## config.mk

```make
export PLATFORM = ihp-sg13g2
export DESIGN_NAME = dds_phase_addr_gen
export DESIGN_NICKNAME = d
export VERILOG_FILES = /design/src/rtl/dds_phase_addr_gen.sv
export SDC_FILE = /design/constraint.sdc
export NUM_CORES = 1
export LEC_CHECK = 0
export ABC_AREA = 1
export BUFFER_PORTS_ARGS = -buffer_cell sg13g2_buf_1
export CORE_UTILIZATION = 60
export CTS_CLUSTER_DIAMETER = 200
export DETAILED_ROUTE_END_ITERATION = 8
export GPL_TIMING_DRIVEN = 1
export PLACE_DENSITY = 0.87
export SYNTH_ARGS = -nofsm -noshare
export SYNTH_HDL_FRONTEND = slang
export SYNTH_SLANG_ARGS = --single-unit
export TNS_END_PERCENT = 20
```

## constraint.sdc

```tcl
create_clock -name clk -period 6.3 [get_ports clk]
set_input_delay 1.26 -clock clk [delete_from_list [all_inputs] [get_ports clk]]
set_output_delay 1.26 -clock clk [all_outputs]
set_load 0.01 [all_outputs]
```

## src/rtl/dds_phase_addr_gen.sv

```systemverilog
// dds_phase_addr_gen: drives the single-port waveform RAM of the DDS chain.
// LOAD fills the table from a valid/ready stream; RUN turns a phase
// accumulator into read addresses; sample_valid flags cycles where RAM dout
// carries a DDS sample (RAM read latency of one cycle).
module dds_phase_addr_gen #(
   parameter int DATA_WIDTH  = 32,
   parameter int ADDR_WIDTH  = 10,
   parameter int PHASE_WIDTH = 32
) (
   input  logic                   clk,
   input  logic                   rst,
   input  logic                   load_start,
   input  logic                   ld_valid,
   input  logic [DATA_WIDTH-1:0]  ld_data,
   output logic                   ld_ready,
   input  logic                   run_en,
   input  logic [PHASE_WIDTH-1:0] fcw,
   input  logic [ADDR_WIDTH-1:0]  pofs,
   output logic                   ram_wrn,
   output logic [ADDR_WIDTH-1:0]  ram_addr,
   output logic [DATA_WIDTH-1:0]  ram_din,
   output logic                   loaded,
   output logic                   busy,
   output logic                   sample_valid
);

   typedef enum logic [1:0] {ST_IDLE, ST_LOAD, ST_RUN} state_t;

   localparam logic [ADDR_WIDTH-1:0] LAST_ADDR = '1;
   localparam logic [ADDR_WIDTH-1:0] ADDR_ONE  = ADDR_WIDTH'(1);

   state_t                 state_reg, state_next;
   logic [PHASE_WIDTH-1:0] acc_reg, acc_next;
   logic [ADDR_WIDTH-1:0]  wr_cnt_reg, wr_cnt_next;
   logic                   issue_v_reg, issue_v_next;
   logic                   loaded_reg, loaded_next;
   logic                   ram_wrn_reg, ram_wrn_next;
   logic [ADDR_WIDTH-1:0]  ram_addr_reg, ram_addr_next;
   logic [DATA_WIDTH-1:0]  ram_din_reg, ram_din_next;
   logic                   ld_ready_reg;
   logic                   busy_reg;
   logic                   sample_valid_reg;

   logic                   beat;
   logic                   do_issue;
   logic [ADDR_WIDTH-1:0]  phase_addr;

   // Top ADDR_WIDTH phase bits plus offset, wrapping in the table.
   assign phase_addr = acc_reg[PHASE_WIDTH-1 -: ADDR_WIDTH] + pofs;
   // ld_ready_reg is only high while in LOAD, so this is an accepted beat.
   assign beat = ld_valid && ld_ready_reg;

   // Next-state and next-output logic; holds everything by default.
   always_comb begin
      state_next    = state_reg;
      acc_next      = acc_reg;
      wr_cnt_next   = wr_cnt_reg;
      issue_v_next  = 1'b0;
      loaded_next   = loaded_reg;
      ram_wrn_next  = 1'b0;
      ram_addr_next = ram_addr_reg;
      ram_din_next  = ram_din_reg;
      do_issue      = 1'b0;

      case (state_reg)
         ST_IDLE: begin
            if (load_start) begin
               state_next  = ST_LOAD;
               wr_cnt_next = '0;
               loaded_next = 1'b0;
            end else if (run_en && loaded_reg) begin
               state_next = ST_RUN;
               do_issue   = 1'b1;
            end
         end
         ST_LOAD: begin
            if (beat) begin
               ram_wrn_next  = 1'b1;
               ram_addr_next = wr_cnt_reg;
               ram_din_next  = ld_data;
               wr_cnt_next   = wr_cnt_reg + ADDR_ONE;
               if (wr_cnt_reg == LAST_ADDR) begin
                  loaded_next = 1'b1;
                  state_next  = ST_IDLE;
               end
            end
         end
         ST_RUN: begin
            if (load_start) begin
               state_next  = ST_LOAD;
               acc_next    = '0;
               wr_cnt_next = '0;
               loaded_next = 1'b0;
            end else if (!run_en) begin
               // acc is kept so a later resume stays phase-continuous
               state_next = ST_IDLE;
            end else begin
               do_issue = 1'b1;
            end
         end
         default: state_next = ST_IDLE;
      endcase

      if (do_issue) begin
         ram_addr_next = phase_addr;
         acc_next      = acc_reg + fcw;
         issue_v_next  = 1'b1;
      end
   end

   // State and output registers with synchronous reset.
   always_ff @(posedge clk) begin
      if (rst) begin
         state_reg        <= ST_IDLE;
         acc_reg          <= '0;
         wr_cnt_reg       <= '0;
         issue_v_reg      <= 1'b0;
         loaded_reg       <= 1'b0;
         ram_wrn_reg      <= 1'b0;
         ram_addr_reg     <= '0;
         ram_din_reg      <= '0;
         ld_ready_reg     <= 1'b0;
         busy_reg         <= 1'b0;
         sample_valid_reg <= 1'b0;
      end else begin
         state_reg        <= state_next;
         acc_reg          <= acc_next;
         wr_cnt_reg       <= wr_cnt_next;
         issue_v_reg      <= issue_v_next;
         loaded_reg       <= loaded_next;
         ram_wrn_reg      <= ram_wrn_next;
         ram_addr_reg     <= ram_addr_next;
         ram_din_reg      <= ram_din_next;
         ld_ready_reg     <= (state_next == ST_LOAD);
         busy_reg         <= (state_next == ST_LOAD);
         sample_valid_reg <= issue_v_reg;
      end
   end

   assign ld_ready     = ld_ready_reg;
   assign ram_wrn      = ram_wrn_reg;
   assign ram_addr     = ram_addr_reg;
   assign ram_din      = ram_din_reg;
   assign loaded       = loaded_reg;
   assign busy         = busy_reg;
   assign sample_valid = sample_valid_reg;

endmodule

```

## Word level (Yosys, flattened, before mapping)

Cells that the tools add are included.
Widths: inputs -> output; s select.

- Reduce and logical (&&, ||, !) cells: 15
- Muxes and demuxes: 27
- $add $sub $neg: 3
- Bitwise operators: 1
- Equality and inequality tests: 7

Operator list:

| cell | number |
|---|---|
| $mux 32 | 3 |
| $mux 10 | 5 |
| $add 32x32->32 | 1 |
| $pmux 10 s2 | 1 |
| $mux 2 | 6 |
| $add 10x1->10 const B | 1 |
| $add 10x10->10 | 1 |
| $eq 10x10->1 const B | 1 |
| $reduce_bool 2->1 | 5 |
| $mux 1 | 9 |
| $pmux 2 s3 | 1 |
| $reduce_and 2->1 | 3 |
| $eq 2x1->1 const B | 2 |
| $ne 2x2->1 const B | 2 |
| $pmux 1 s2 | 2 |
| $reduce_and 4->1 | 1 |
| $reduce_or 2->1 | 2 |
| $reduce_and 3->1 | 1 |
| $eq 2x2->1 const B | 1 |
| $logic_and 1x1->1 | 2 |
| $logic_not 2->1 | 1 |
| $ne 2x1->1 const B | 1 |
| $not 1->1 | 1 |

- Input port bits: 79
- Output and inout port bits: 47
- Bits in registers: 91
- Logic and storage cells: 63

## Depth between registers and ports, before layout

Gate-level depths: netlist of run 1.

- Word-level depth: 6
- Depth in mapped cells: 33

## Least setup slack after synthesis of run 1

Ideal clock, no wire load.

- Path type: input-to-reg
- Start: input port fcw[0]
- End: register acc_reg[30]
- Stages: 32
- Path slack: 3.088 ns
- Required time: 6.174 ns
- Data arrival time: 3.086 ns
- Cells stage by stage: nand2_2 > o21ai_1 > nand2_2 > nand3_1 > nand3_1 > nand2_2 > nand3_1 > nand2b_2 > nand3_1 > nand2_2 > nand2_2 > nand2b_2 > nand2_2 > nand2_2 > nand2_2 > nand2_2 > nand2_2 > nand2_2 > nand2_2 > nand2_2 > nand2_2 > nand2_2 > nand2_2 > nand2_2 > nand2_2 > nand2_2 > nand3_1 > nand2_2 > nand2_2 > nand2_1 > nand3_1 > a21oi_1

- Longest elaborated chain between the ends: 2

Ends and longest elaborated chain:

| element | RTL line | text |
|---|---|---|
| start: declaration | 17 | `input logic [PHASE_WIDTH-1:0] fcw,` |
| $add 32x32->32 | 106 | `acc_next = acc_reg + fcw;` |
| $mux 32 | 104 | `if (do_issue) begin` |
| end signal: assignment | 127 | `acc_reg <= acc_next;` |
| end: declaration | 33 | `logic [PHASE_WIDTH-1:0] acc_reg, acc_next;` |

No other way between the ends.
A chain may end at the register's enable or synchronous reset.

## Worst setup path after layout of run 1

Same ends and word-level chain as after synthesis.

==> results.md, run 1 <==
- Critical path arrival: around 3.5 ns
- RePlAce Congestion: about 0.56
- Slowest cell on crit path: o21ai_1
- Initial DRC count: 250
- RSZ-0062 raised after global routing: false
- Most Crowded Layer GR: Metal2
- Top cells by area, synth: dfrbpq_1, a21oi_1, o21ai_1
- Total negative slack: 0 ns
- Net switching power: between 200 and 250 µW
- DRC viols: 0
- WL per Instance: ~19 µm
- Pleak: 295 nW
- Internal power: between 1 and 1.5 mW
- Total GRT Usage: 0.0974
- TritonCTS clock tree: built
- Clk pin slew, worst setup/hold paths: 0.04 ns
- Total CTS buffers: 17
- Detailed-route via count: around 5200
- Hpwl dp: between 15000 and 20000 µm
- Vias/cell: between 5 and 6
- GRT Residual Overflow: 0
- Antenna Cells: 0
- Final Max Slew Viols: 0
- Predominant post-synthesis flop cell: dfrbpq_1
- Slew HR: 0.880
- Die X: between 150 and 200 µm
- Nets: between 1000 and 1500
- Mapped Avg Cell Area: 13.0 µm²
- Failing checks: fanout limit
- Logic gate share of total power: 0.088
- Site row count: 33
- Clock skew: around 0.0055 ns
- Critical path endpoint category: flip-flop
- Metal2 wire length: 10200 µm
- Largest net degree at the start of global routing: 17
- Status: finished with violations
- First-pass GRT wire length: between 30000 and 40000 µm
- Initial antenna violation count: 0
- Clk Latency, worst-skew pair: between 0.3 and 0.4 ns
- Most numerous cell in the Yosys netlist: a21oi_1
- CTS Root Cell: buf_4
- Final setup viols: 0
- VDD IR max: about 2.1 mV
- Synth top cells by count: a21oi_1, inv_1, nand2_1, dfrbpq_1, o21ai_1
- Worst Setup Path Type: in -> reg
- WL final: about 19000 µm
- Endpoints failing hold: 0
- Finished Layout Cells: between 1000 and 1500
- Starting Density: 0.619
- Share of Yosys cell area claimed by the top area cell type: 0.440
- Placed cells: 984
- Sw Share: 0.181
- CORE AREA: roughly 16000 µm²
- Power Dens Cells: between 100 and 150 nW/µm²
- Fraction of the yosys area taken by sequential cells: 0.440
- Metal4 GRT Util: 0
- Vias in the first global route: just over 5000
- Metal3 WL: between 8000 and 9000 µm
- # Max-Cap Violations: 0
- Crit path top cell by count: nand2_2
- Clock buffer depth: 2
- Synthesis-stage register bit count: a little under 90
- Routing usage on Metal3: 0.152
- Post-Syn Instances: 759
- Critical Path RT: around 6.5 ns
- Yosys warnings: 1
- Metal4 WL post-DR: about 380 µm
- Cts hold-fix bufs: 0
- Worst Path Max Fanout: 4
- CTS Sinks: a little under 90
- Die area: 26700 µm²
- Worst Tran Pin Value: between 0.3 and 0.4 ns
- Worst hold-check path type: reg -> reg
- Setup Fix Bufs, Post-CTS: 0
- Tap cells: 0
- Tcrit/Tclk final: 0.514
- Metal2 Track Usage GR: 0.247
- Sequential power share: 0.640
- CTS H-tree depth: 4
- # resized after CTS: 0
- Largest area contributor in the netlist: dfrbpq_1
- Fin Hold WS: 0.290 ns
- Synth-to-Final Area Change: 20.8%
- Max frequency: around 0.3 GHz
- Tmin final: between 3 and 4 ns
- Worst Setup Start Kind: primary input
- Routed Antenna Nets: 0
- Max-fanout violation count: 1
- Clock Power Share: 0.272
- Die height: around 160 µm
- Initial DRT Pass Iterations: 4
- Slowest Stage Delay on Critical Path: approximately 0.16 ns
- Mapped Area: 9900 µm²
- I/O Buffers: between 100 and 150
- IO Count: approximately 130
- Share of cells above drive strength 1: 0.0595
- Final Power: ~1.3 mW
- Distinct cell type count after synthesis: 24
## cells in the final DEF (no fill, tap or decap)
cell type  instances
nand3_1           13
a221oi_1           2
buf_8             16
inv_1            128
o21ai_1           83
a21o_1             8
nand2_1           95
nand2_2           40
nand3b_1           2
and2_1             8
a21oi_1          140
buf_1            165
nor3_1             9
dfrbpq_1          89
nor2b_1            4
xor2_1            20
and3_1             2
buf_4              1
xnor2_1            4
tiehi             89
nor2_2             1
nand2b_2           2
or2_1              2
nand2b_1           3
nor2_1            82
## worst max-delay path: cells and delay by family
family | cells | cell delay, ns
AOI/OAI and AO/OA | 2 | 0.23
and+or+nand+nor | 30 | 1.90
buffers and inverters | 1 | 0.07
## per-layer routing
metal,share of wire,up-vias
Metal1,-,2898
Metal2,0.54,2192
Metal3,0.44,78
Metal4,0.020,0
Metal5,0,-
## stage by stage
step                setup slack (ns)  utilization  instance area (µm²)
finish                          3.06        0.748                12000
global route                    2.83        0.748                12000
CTS                             3.06        0.748                12000
detailed placement              2.74        0.721                11500
global placement                2.84        0.721                11500
floorplan                       3.09            -                10500
## cells by family after synthesis
kind of cell | count (synthesis) | share of synthesized area
AOI/OAI and AO/OA | 233 | 0.217
xor gates and xnor gates | 24 | 0.0352
buffers and inverters | 149 | 0.0878
DFF | 89 | 0.440
other | 1 | 0.000733
and+or+nand+nor | 263 | 0.219
## cell type report
| class | instances | area (µm²) |
|---|---|---|
| inverters | 121 | 659 |
| tie cells | 89 | 646 |
| repair buffers | 165 | 1200 |
| clock buffers | 17 | 392 |
| clock inverters | 7 | 38.1 |
| fillers | 808 | 4030 |
| multi-input cells | 520 | 4670 |
| flip-flops and latches | 89 | 4360 |
## worst paths after layout
check / startpoint / end / slack, ns / depth (start not counted)
worst max-delay path: fcw[0] / acc_reg[30]$_SDFFE_PP0P_ / 3.06 / 33
worst min-delay path: wr_cnt_reg[6]$_SDFFE_PP0P_ / wr_cnt_reg[6]$_SDFFE_PP0P_ / 0.29 / 2
worst max register to register: acc_reg[0]$_SDFFE_PP0P_ / acc_reg[30]$_SDFFE_PP0P_ / 3.86 / 32
worst min register to register: wr_cnt_reg[6]$_SDFFE_PP0P_ / wr_cnt_reg[6]$_SDFFE_PP0P_ / 0.29 / 2
## power groups by stage
stage                     Sequential [mW]  Combinational (mW)  Clock (mW)
after floorplan                     0.811              0.0650           0
after CTS                           0.800               0.110       0.347
after global placement              0.808               0.106           0
final                               0.800               0.111       0.340
after global routing                0.801               0.126       0.370
after detailed placement            0.809               0.108           0
Note: power is estimated with default switching activity, not from simulation.
==> run 2, diff against run 1 <==
--- a/config.mk
+++ b/config.mk
@@ -7,11 +7,11 @@
 export LEC_CHECK = 0
 export ABC_AREA = 1
 export BUFFER_PORTS_ARGS = -buffer_cell sg13g2_buf_1
-export CORE_UTILIZATION = 60
+export CORE_UTILIZATION = 56
 export CTS_CLUSTER_DIAMETER = 200
 export DETAILED_ROUTE_END_ITERATION = 8
 export GPL_TIMING_DRIVEN = 1
-export PLACE_DENSITY = 0.87
+export PLACE_DENSITY = 0.82
 export SYNTH_ARGS = -nofsm -noshare
 export SYNTH_HDL_FRONTEND = slang
 export SYNTH_SLANG_ARGS = --single-unit
==> constraint.sdc (replaced) <==
create_clock -name clk -period 3.2 [get_ports clk]
set_input_delay 0.64 -clock clk [delete_from_list [all_inputs] [get_ports clk]]
set_output_delay 0.64 -clock clk [all_outputs]
set_load 0.01 [all_outputs]
==> run 2 against run 1 <==
- the run still ends with fanout limit unresolved
- clock power rose by 98%
- via count fell by 1.5%
- critical path depth did not move
- power rose by 97%
- routed wire length fell by 0.50%
- count of clock-buffer cells in the layout did not move
- setup slack got worse by 2.5 ns
- largest cell class unchanged
==> results.md, run 2 (synthesis gave the netlist of run 1 again) <==
- DRC viols: 0
- Critical path endpoint category: flip-flop
- Total GRT Usage: 0.0916
- Slew HR: 0.865
- WL per Instance: 18.5 µm
- Tmin final: ~2.6 ns
- CTS Root Cell: buf_4
- Worst Setup Start Kind: primary input
- Clk Latency, worst-skew pair: 0.34 ns
- # Max-Cap Violations: 0
- TritonCTS clock tree: built
- CTS Sinks: slightly below 90
- Initial DRC count: 231
- Metal2 wire length: 10200 µm
- Initial antenna violation count: 0
- Vias in the first global route: 5101
- Die area: ~28000 µm²
- Final instance area: 11900 µm²
- Initial DRT Pass Iterations: 4
- Final Max Slew Viols: 0
- R2R Setup Slk: just under 0.8 ns
- Most common cell after layout, fill and taps aside: buf_1
- FILL cells: around 890
- Worst setup path startpoint: fcw[0]
- R2r startpoint: acc_reg[0]$_SDFFE_PP0P_
- Detailed-route via count: between 5000 and 6000
- Tap cells: 0
- Die X: roughly 170 µm
- RSZ-0062 raised after global routing: false
- First-pass GRT wire length: between 30000 and 40000 µm
- Metal4 WL post-DR: approximately 250 µm
- CTS H-tree depth: 4
- Metal3 WL: 8110 µm
- Total CTS buffers: 17
- Status: finished with violations
- Endpoints failing hold: 0
- # resized after CTS: 0
- CORE AREA: between 15000 and 20000 µm²
- RePlAce Congestion: 0.559
- Die height: approximately 170 µm
- Pleak: 364 nW
- Worst hold-check path type: reg -> reg
- VDD IR max: between 3 and 4 mV
- Hpwl dp: ~15000 µm
- Multi-input logic area: around 4700 µm²
- Nets: between 1000 and 1500
- Hold Startpoint: wr_cnt_reg[5]$_SDFFE_PP0P_
- Slowest cell on crit path: nand3_1
- Starting Density: 0.582
- Fin Hold WS: a little under 0.3 ns
- Final setup viols: 0
- Critical Path RT: roughly 3.4 ns
- IO Count: roughly 130
- Max frequency: between 0.3 and 0.4 GHz
- Clock skew: between 0.004 and 0.005 ns
- Failing checks: fanout limit
- Worst Path Max Fanout: 4
- Max-fanout violation count: 1
- Vias/cell: ~5.1
- Worst Setup Path Type: in -> reg
- Total negative slack: 0 ns
- Final setup margin: approximately 0.6 ns
- Placed cells: 982
- Largest net degree at the start of global routing: 17
- GRT Residual Overflow: 0
- WL final: between 15000 and 20000 µm
- Routed Antenna Nets: 0
- Critical Path Sink: acc_reg[31]$_SDFFE_PP0P_
- Reg2Reg Depth: 32
- Crit path top cell by count: nand2_2
- Critical path arrival: between 2 and 3 ns
- Clk pin slew, worst setup/hold paths: 0.04 ns
- Share of cells above drive strength 1: 0.0596
- Commonest cells after routing, fill and taps aside: buf_1, a21oi_1, inv_1
- Placed cell areas: 11500 µm²
- Antenna Cells: 0
- RR Endpoint: acc_reg[31]$_SDFFE_PP0P_
- Cts hold-fix bufs: 0
- Final Power: 2.47 mW
- Uppermost routed layer: Metal5
- Finished Layout Cells: 1006
- Synth-to-Final Area Change: 20.6%
- Tcrit/Tclk final: 0.813
- DP Worst Slack: about 0.27 ns
- Setup Fix Bufs, Post-CTS: 0
- Clock buffer depth: 2
- Power Dens Cells: roughly 210 nW/µm²
- I/O Buffers: between 100 and 150
- Site row count: 34
- Final Util: 0.702
- Worst Tran Pin Value: about 0.34 ns
- Slowest Stage Delay on Critical Path: between 0.15 and 0.2 ns
- FF+latch area: ~4400 µm²
[run 2: changes by cell type in the layout (fill, tap and decap cells not counted), sizes merged]
cell,change
buf,-2
[run 2: final cells by class]
type                       count  share of cell area
multi-input combinational    520               0.391
tie                           89              0.0541
sequential                    89               0.365
inverter                     121              0.0551
timing repair buffer         163              0.0990
clock buffer                  17              0.0328
clock inverter                 7             0.00319
[run 2: metal layers]
layer   global-route usage  vias up
Metal1                   -     2888
Metal2               0.233     2145
Metal3               0.144       54
Metal4                   0        2
Metal5                   0        -
[run 2: how the worst min path moves through the flow]
stage	endpoint	depth (start not counted)
after CTS	wr_cnt_reg[5]$_SDFFE_PP0P_	2
after global routing	ram_addr[9]$_SDFFE_PP0P_	2
after floorplan	wr_cnt_reg[3]$_SDFFE_PP0P_	2
final	wr_cnt_reg[5]$_SDFFE_PP0P_	2
after detailed placement	wr_cnt_reg[5]$_SDFFE_PP0P_	2
after global placement	wr_cnt_reg[3]$_SDFFE_PP0P_	2
[run 2: report_power, final]
part           switching, mW  internal, mW  total (mW)
clock                  0.290         0.384       0.674
sequential            0.0164          1.56        1.58
combinational          0.142        0.0748       0.217
[run 2: critical path: cells and delay by family]
family	cells	cell delay, ns
AND/OR/NAND/NOR	30	1.88
buffers and inverters	1	0.07
AO/OA/AOI/OAI	2	0.23
==> run 3, diff against run 2 <==
--- a/config.mk
+++ b/config.mk
@@ -7,11 +7,11 @@
 export LEC_CHECK = 0
 export ABC_AREA = 1
 export BUFFER_PORTS_ARGS = -buffer_cell sg13g2_buf_1
-export CORE_UTILIZATION = 56
+export CORE_UTILIZATION = 51
 export CTS_CLUSTER_DIAMETER = 200
 export DETAILED_ROUTE_END_ITERATION = 8
 export GPL_TIMING_DRIVEN = 1
-export PLACE_DENSITY = 0.82
+export PLACE_DENSITY = 0.79
 export SYNTH_ARGS = -nofsm -noshare
 export SYNTH_HDL_FRONTEND = slang
 export SYNTH_SLANG_ARGS = --single-unit
==> constraint.sdc (replaced) <==
create_clock -name clk -period 2.2 [get_ports clk]
set_input_delay 0.44 -clock clk [delete_from_list [all_inputs] [get_ports clk]]
set_output_delay 0.44 -clock clk [all_outputs]
set_load 0.01 [all_outputs]
==> run 3 against run 2 <==
- the run ends with fanout limit, setup timing unresolved
- combinational power up 52%
- sequential cell count unchanged
- register-to-register slack worse by 0.89 ns
- power up 72%
- final cell count up 7.9%
- clock power up 140%
- design area up 8.1%
- sequential share of layout area down 2.7 points
- utilization down 1.8 points
- global-route usage down 0.11 points
- critical path type unchanged
- largest cell class unchanged
- largest power group unchanged
- highest routed layer unchanged
==> results.md, run 3 (synthesis gave the netlist of run 1 again) <==
- Initial DRT Pass Iterations: 4
- CTS Sinks: 89
- Cts hold-fix bufs: 0
- TritonCTS clock tree: built
- Nets: between 1000 and 1500
- Max-fanout violation count: 1
- Final Power: roughly 4.2 mW
- RR Endpoint: acc_reg[28]$_SDFFE_PP0P_
- Worst Setup Path Type: in -> reg
- Die area: around 30000 µm²
- CORE AREA: around 19000 µm²
- GRT Residual Overflow: 0
- Power Dens Cells: around 330 nW/µm²
- Hpwl dp: about 16000 µm
- CTS Root Cell: buf_8
- First-pass GRT wire length: around 33000 µm
- Reg2Reg Depth: 32
- RSZ-0062 raised after global routing: true
- Worst setup path startpoint: fcw[0]
- Slew HR: 0.876
- CTS H-tree depth: 4
- Critical Path RT: around 2.4 ns
- Finished Layout Cells: between 1000 and 1500
- Endpoints failing hold: 0
- Slowest cell on crit path: o21ai_1
- Total GRT Usage: 0.0905
- Sequential power share: 0.542
- WL final: between 20000 and 25000 µm
- Tcrit/Tclk final: 1.07
- Internal power: around 3.5 mW
- I/O Buffers: about 130
- DRC viols: 0
- Clock Power Share: 0.380
- Worst Path Max Fanout: 2
- RePlAce Congestion: 0.565
- Status: finished with violations
- Largest net degree at the start of global routing: 17
- Clk Latency, worst-skew pair: approximately 0.29 ns
- Slowest Stage Delay on Critical Path: ~0.13 ns
- Failing checks: fanout limit, setup timing
- Placed cells: 1032
- Worst Setup Start Kind: primary input
- Routed Antenna Nets: 0
- Clk pin slew, worst setup/hold paths: 0.03 ns
- Site row count: 36
- Tap cells: 0
- Vias in the first global route: 5529
- R2R Setup Slk: -0.12 ns
- Detailed-route via count: 5513
- Critical path endpoint category: flip-flop
- Crit path top cell by count: nand2_2
- Final setup viols: 7
- Initial antenna violation count: 0
- Die X: about 170 µm
- Critical Path Sink: acc_reg[28]$_SDFFE_PP0P_
- Clock skew: approximately 0.009 ns
- Max frequency: between 0.4 and 0.5 GHz
- Clock buffer depth: 2
- Initial DRC count: ~220
- Total CTS buffers: 17
- R2r startpoint: acc_reg[1]$_SDFFE_PP0P_
- Hold Startpoint: wr_cnt_reg[5]$_SDFFE_PP0P_
- DP Worst Slack: -0.322 ns
- Hold path depth: 2
- Sw Share: 0.177
- WL per Instance: around 19 µm
- Critical path arrival: roughly 2.5 ns
- VDD IR max: 7.55 mV
- Worst hold-check path type: reg -> reg
- Final Util: 0.684
- Vias/cell: just over 5
- Synth-to-Final Area Change: 30.3%
- Fin Hold WS: approximately 0.29 ns
- # Max-Cap Violations: 0
- Die height: 174 µm
- Pleak: ~430 nW
- FILL cells: just under 1000
- Share of cells above drive strength 1: 0.0691
- Most common cell after layout, fill and taps aside: buf_1
- Starting Density: 0.525
- Logic gate share of total power: 0.078
- Final Max Slew Viols: 0
- Net switching power: between 700 and 800 µW
- Antenna Cells: 0
- Final setup margin: -0.150 ns
- Commonest cells after routing, fill and taps aside: buf_1, a21oi_1, inv_1
- Tmin final: roughly 2.3 ns
- IO Count: 126
- Worst Tran Pin Value: roughly 0.31 ns
==> run 3: metrics by stage <==
step | area [µm²] | setup TNS, ns
floorplan | 10500 | -0.700
CTS | 12800 | -0.0574
finish | 12900 | -0.486
detailed placement | 11900 | -2.32
global placement | 11900 | -1.57
global route | 12900 | -2.07
==> run 3: final cells by class <==
class                   count  area, µm²  area share
clock buffers              17        749      0.0581
repair buffers            242       1770       0.137
clock inverters             7       38.1     0.00295
multi-input cells         520       4680       0.362
tie cells                  89        646      0.0500
flip-flops and latches     89       4360       0.338
inverters                 121        659      0.0510
==> run 3: critical path, delay by kind of cell <==
kind	cells	cell delay, ns
AO/OA/AOI/OAI	4	0.35
buffers and inverters	2	0.19
AND/OR/NAND/NOR	27	1.60
==> run 3: power groups by stage <==
stage	clock network [mW]	registers, mW	logic (mW)
after floorplan	0	2.32	0.186
after detailed placement	0	2.32	0.320
after CTS	1.64	2.30	0.324
after global routing	1.71	2.30	0.374
final	1.61	2.30	0.330
after global placement	0	2.31	0.314
==> run 3: per-layer routing <==
| metal | GRT usage | wire [µm] | vias up |
|---|---|---|---|
| Metal4 | 0 | 588 | 4 |
| Metal2 | 0.233 | 10900 | 2321 |
| Metal3 | 0.140 | 8590 | 127 |
| Metal5 | 0 | 25 | - |
| Metal1 | - | - | 3061 |
==> run 3: how the worst min path moves through the flow <==
| stage | end | slack, ns |
|---|---|---|
| finish | wr_cnt_reg[5]$_SDFFE_PP0P_ | 0.29 |
| global route | ram_din[17]$_SDFFE_PP0P_ | 0.30 |
| CTS | ram_din[23]$_SDFFE_PP0P_ | 0.28 |
| detailed placement | wr_cnt_reg[5]$_SDFFE_PP0P_ | 0.28 |
| global placement | wr_cnt_reg[3]$_SDFFE_PP0P_ | 0.27 |
| floorplan | wr_cnt_reg[3]$_SDFFE_PP0P_ | 0.26 |
==> run 3: what timing repair did <==
action | CTS | global route
gates resized for setup | 0 | 11
gates cloned | 0 | 0
setup buffers | 17 | 13
pin swaps | 1 | 9
endpoints found under the setup margin | 3 | 13
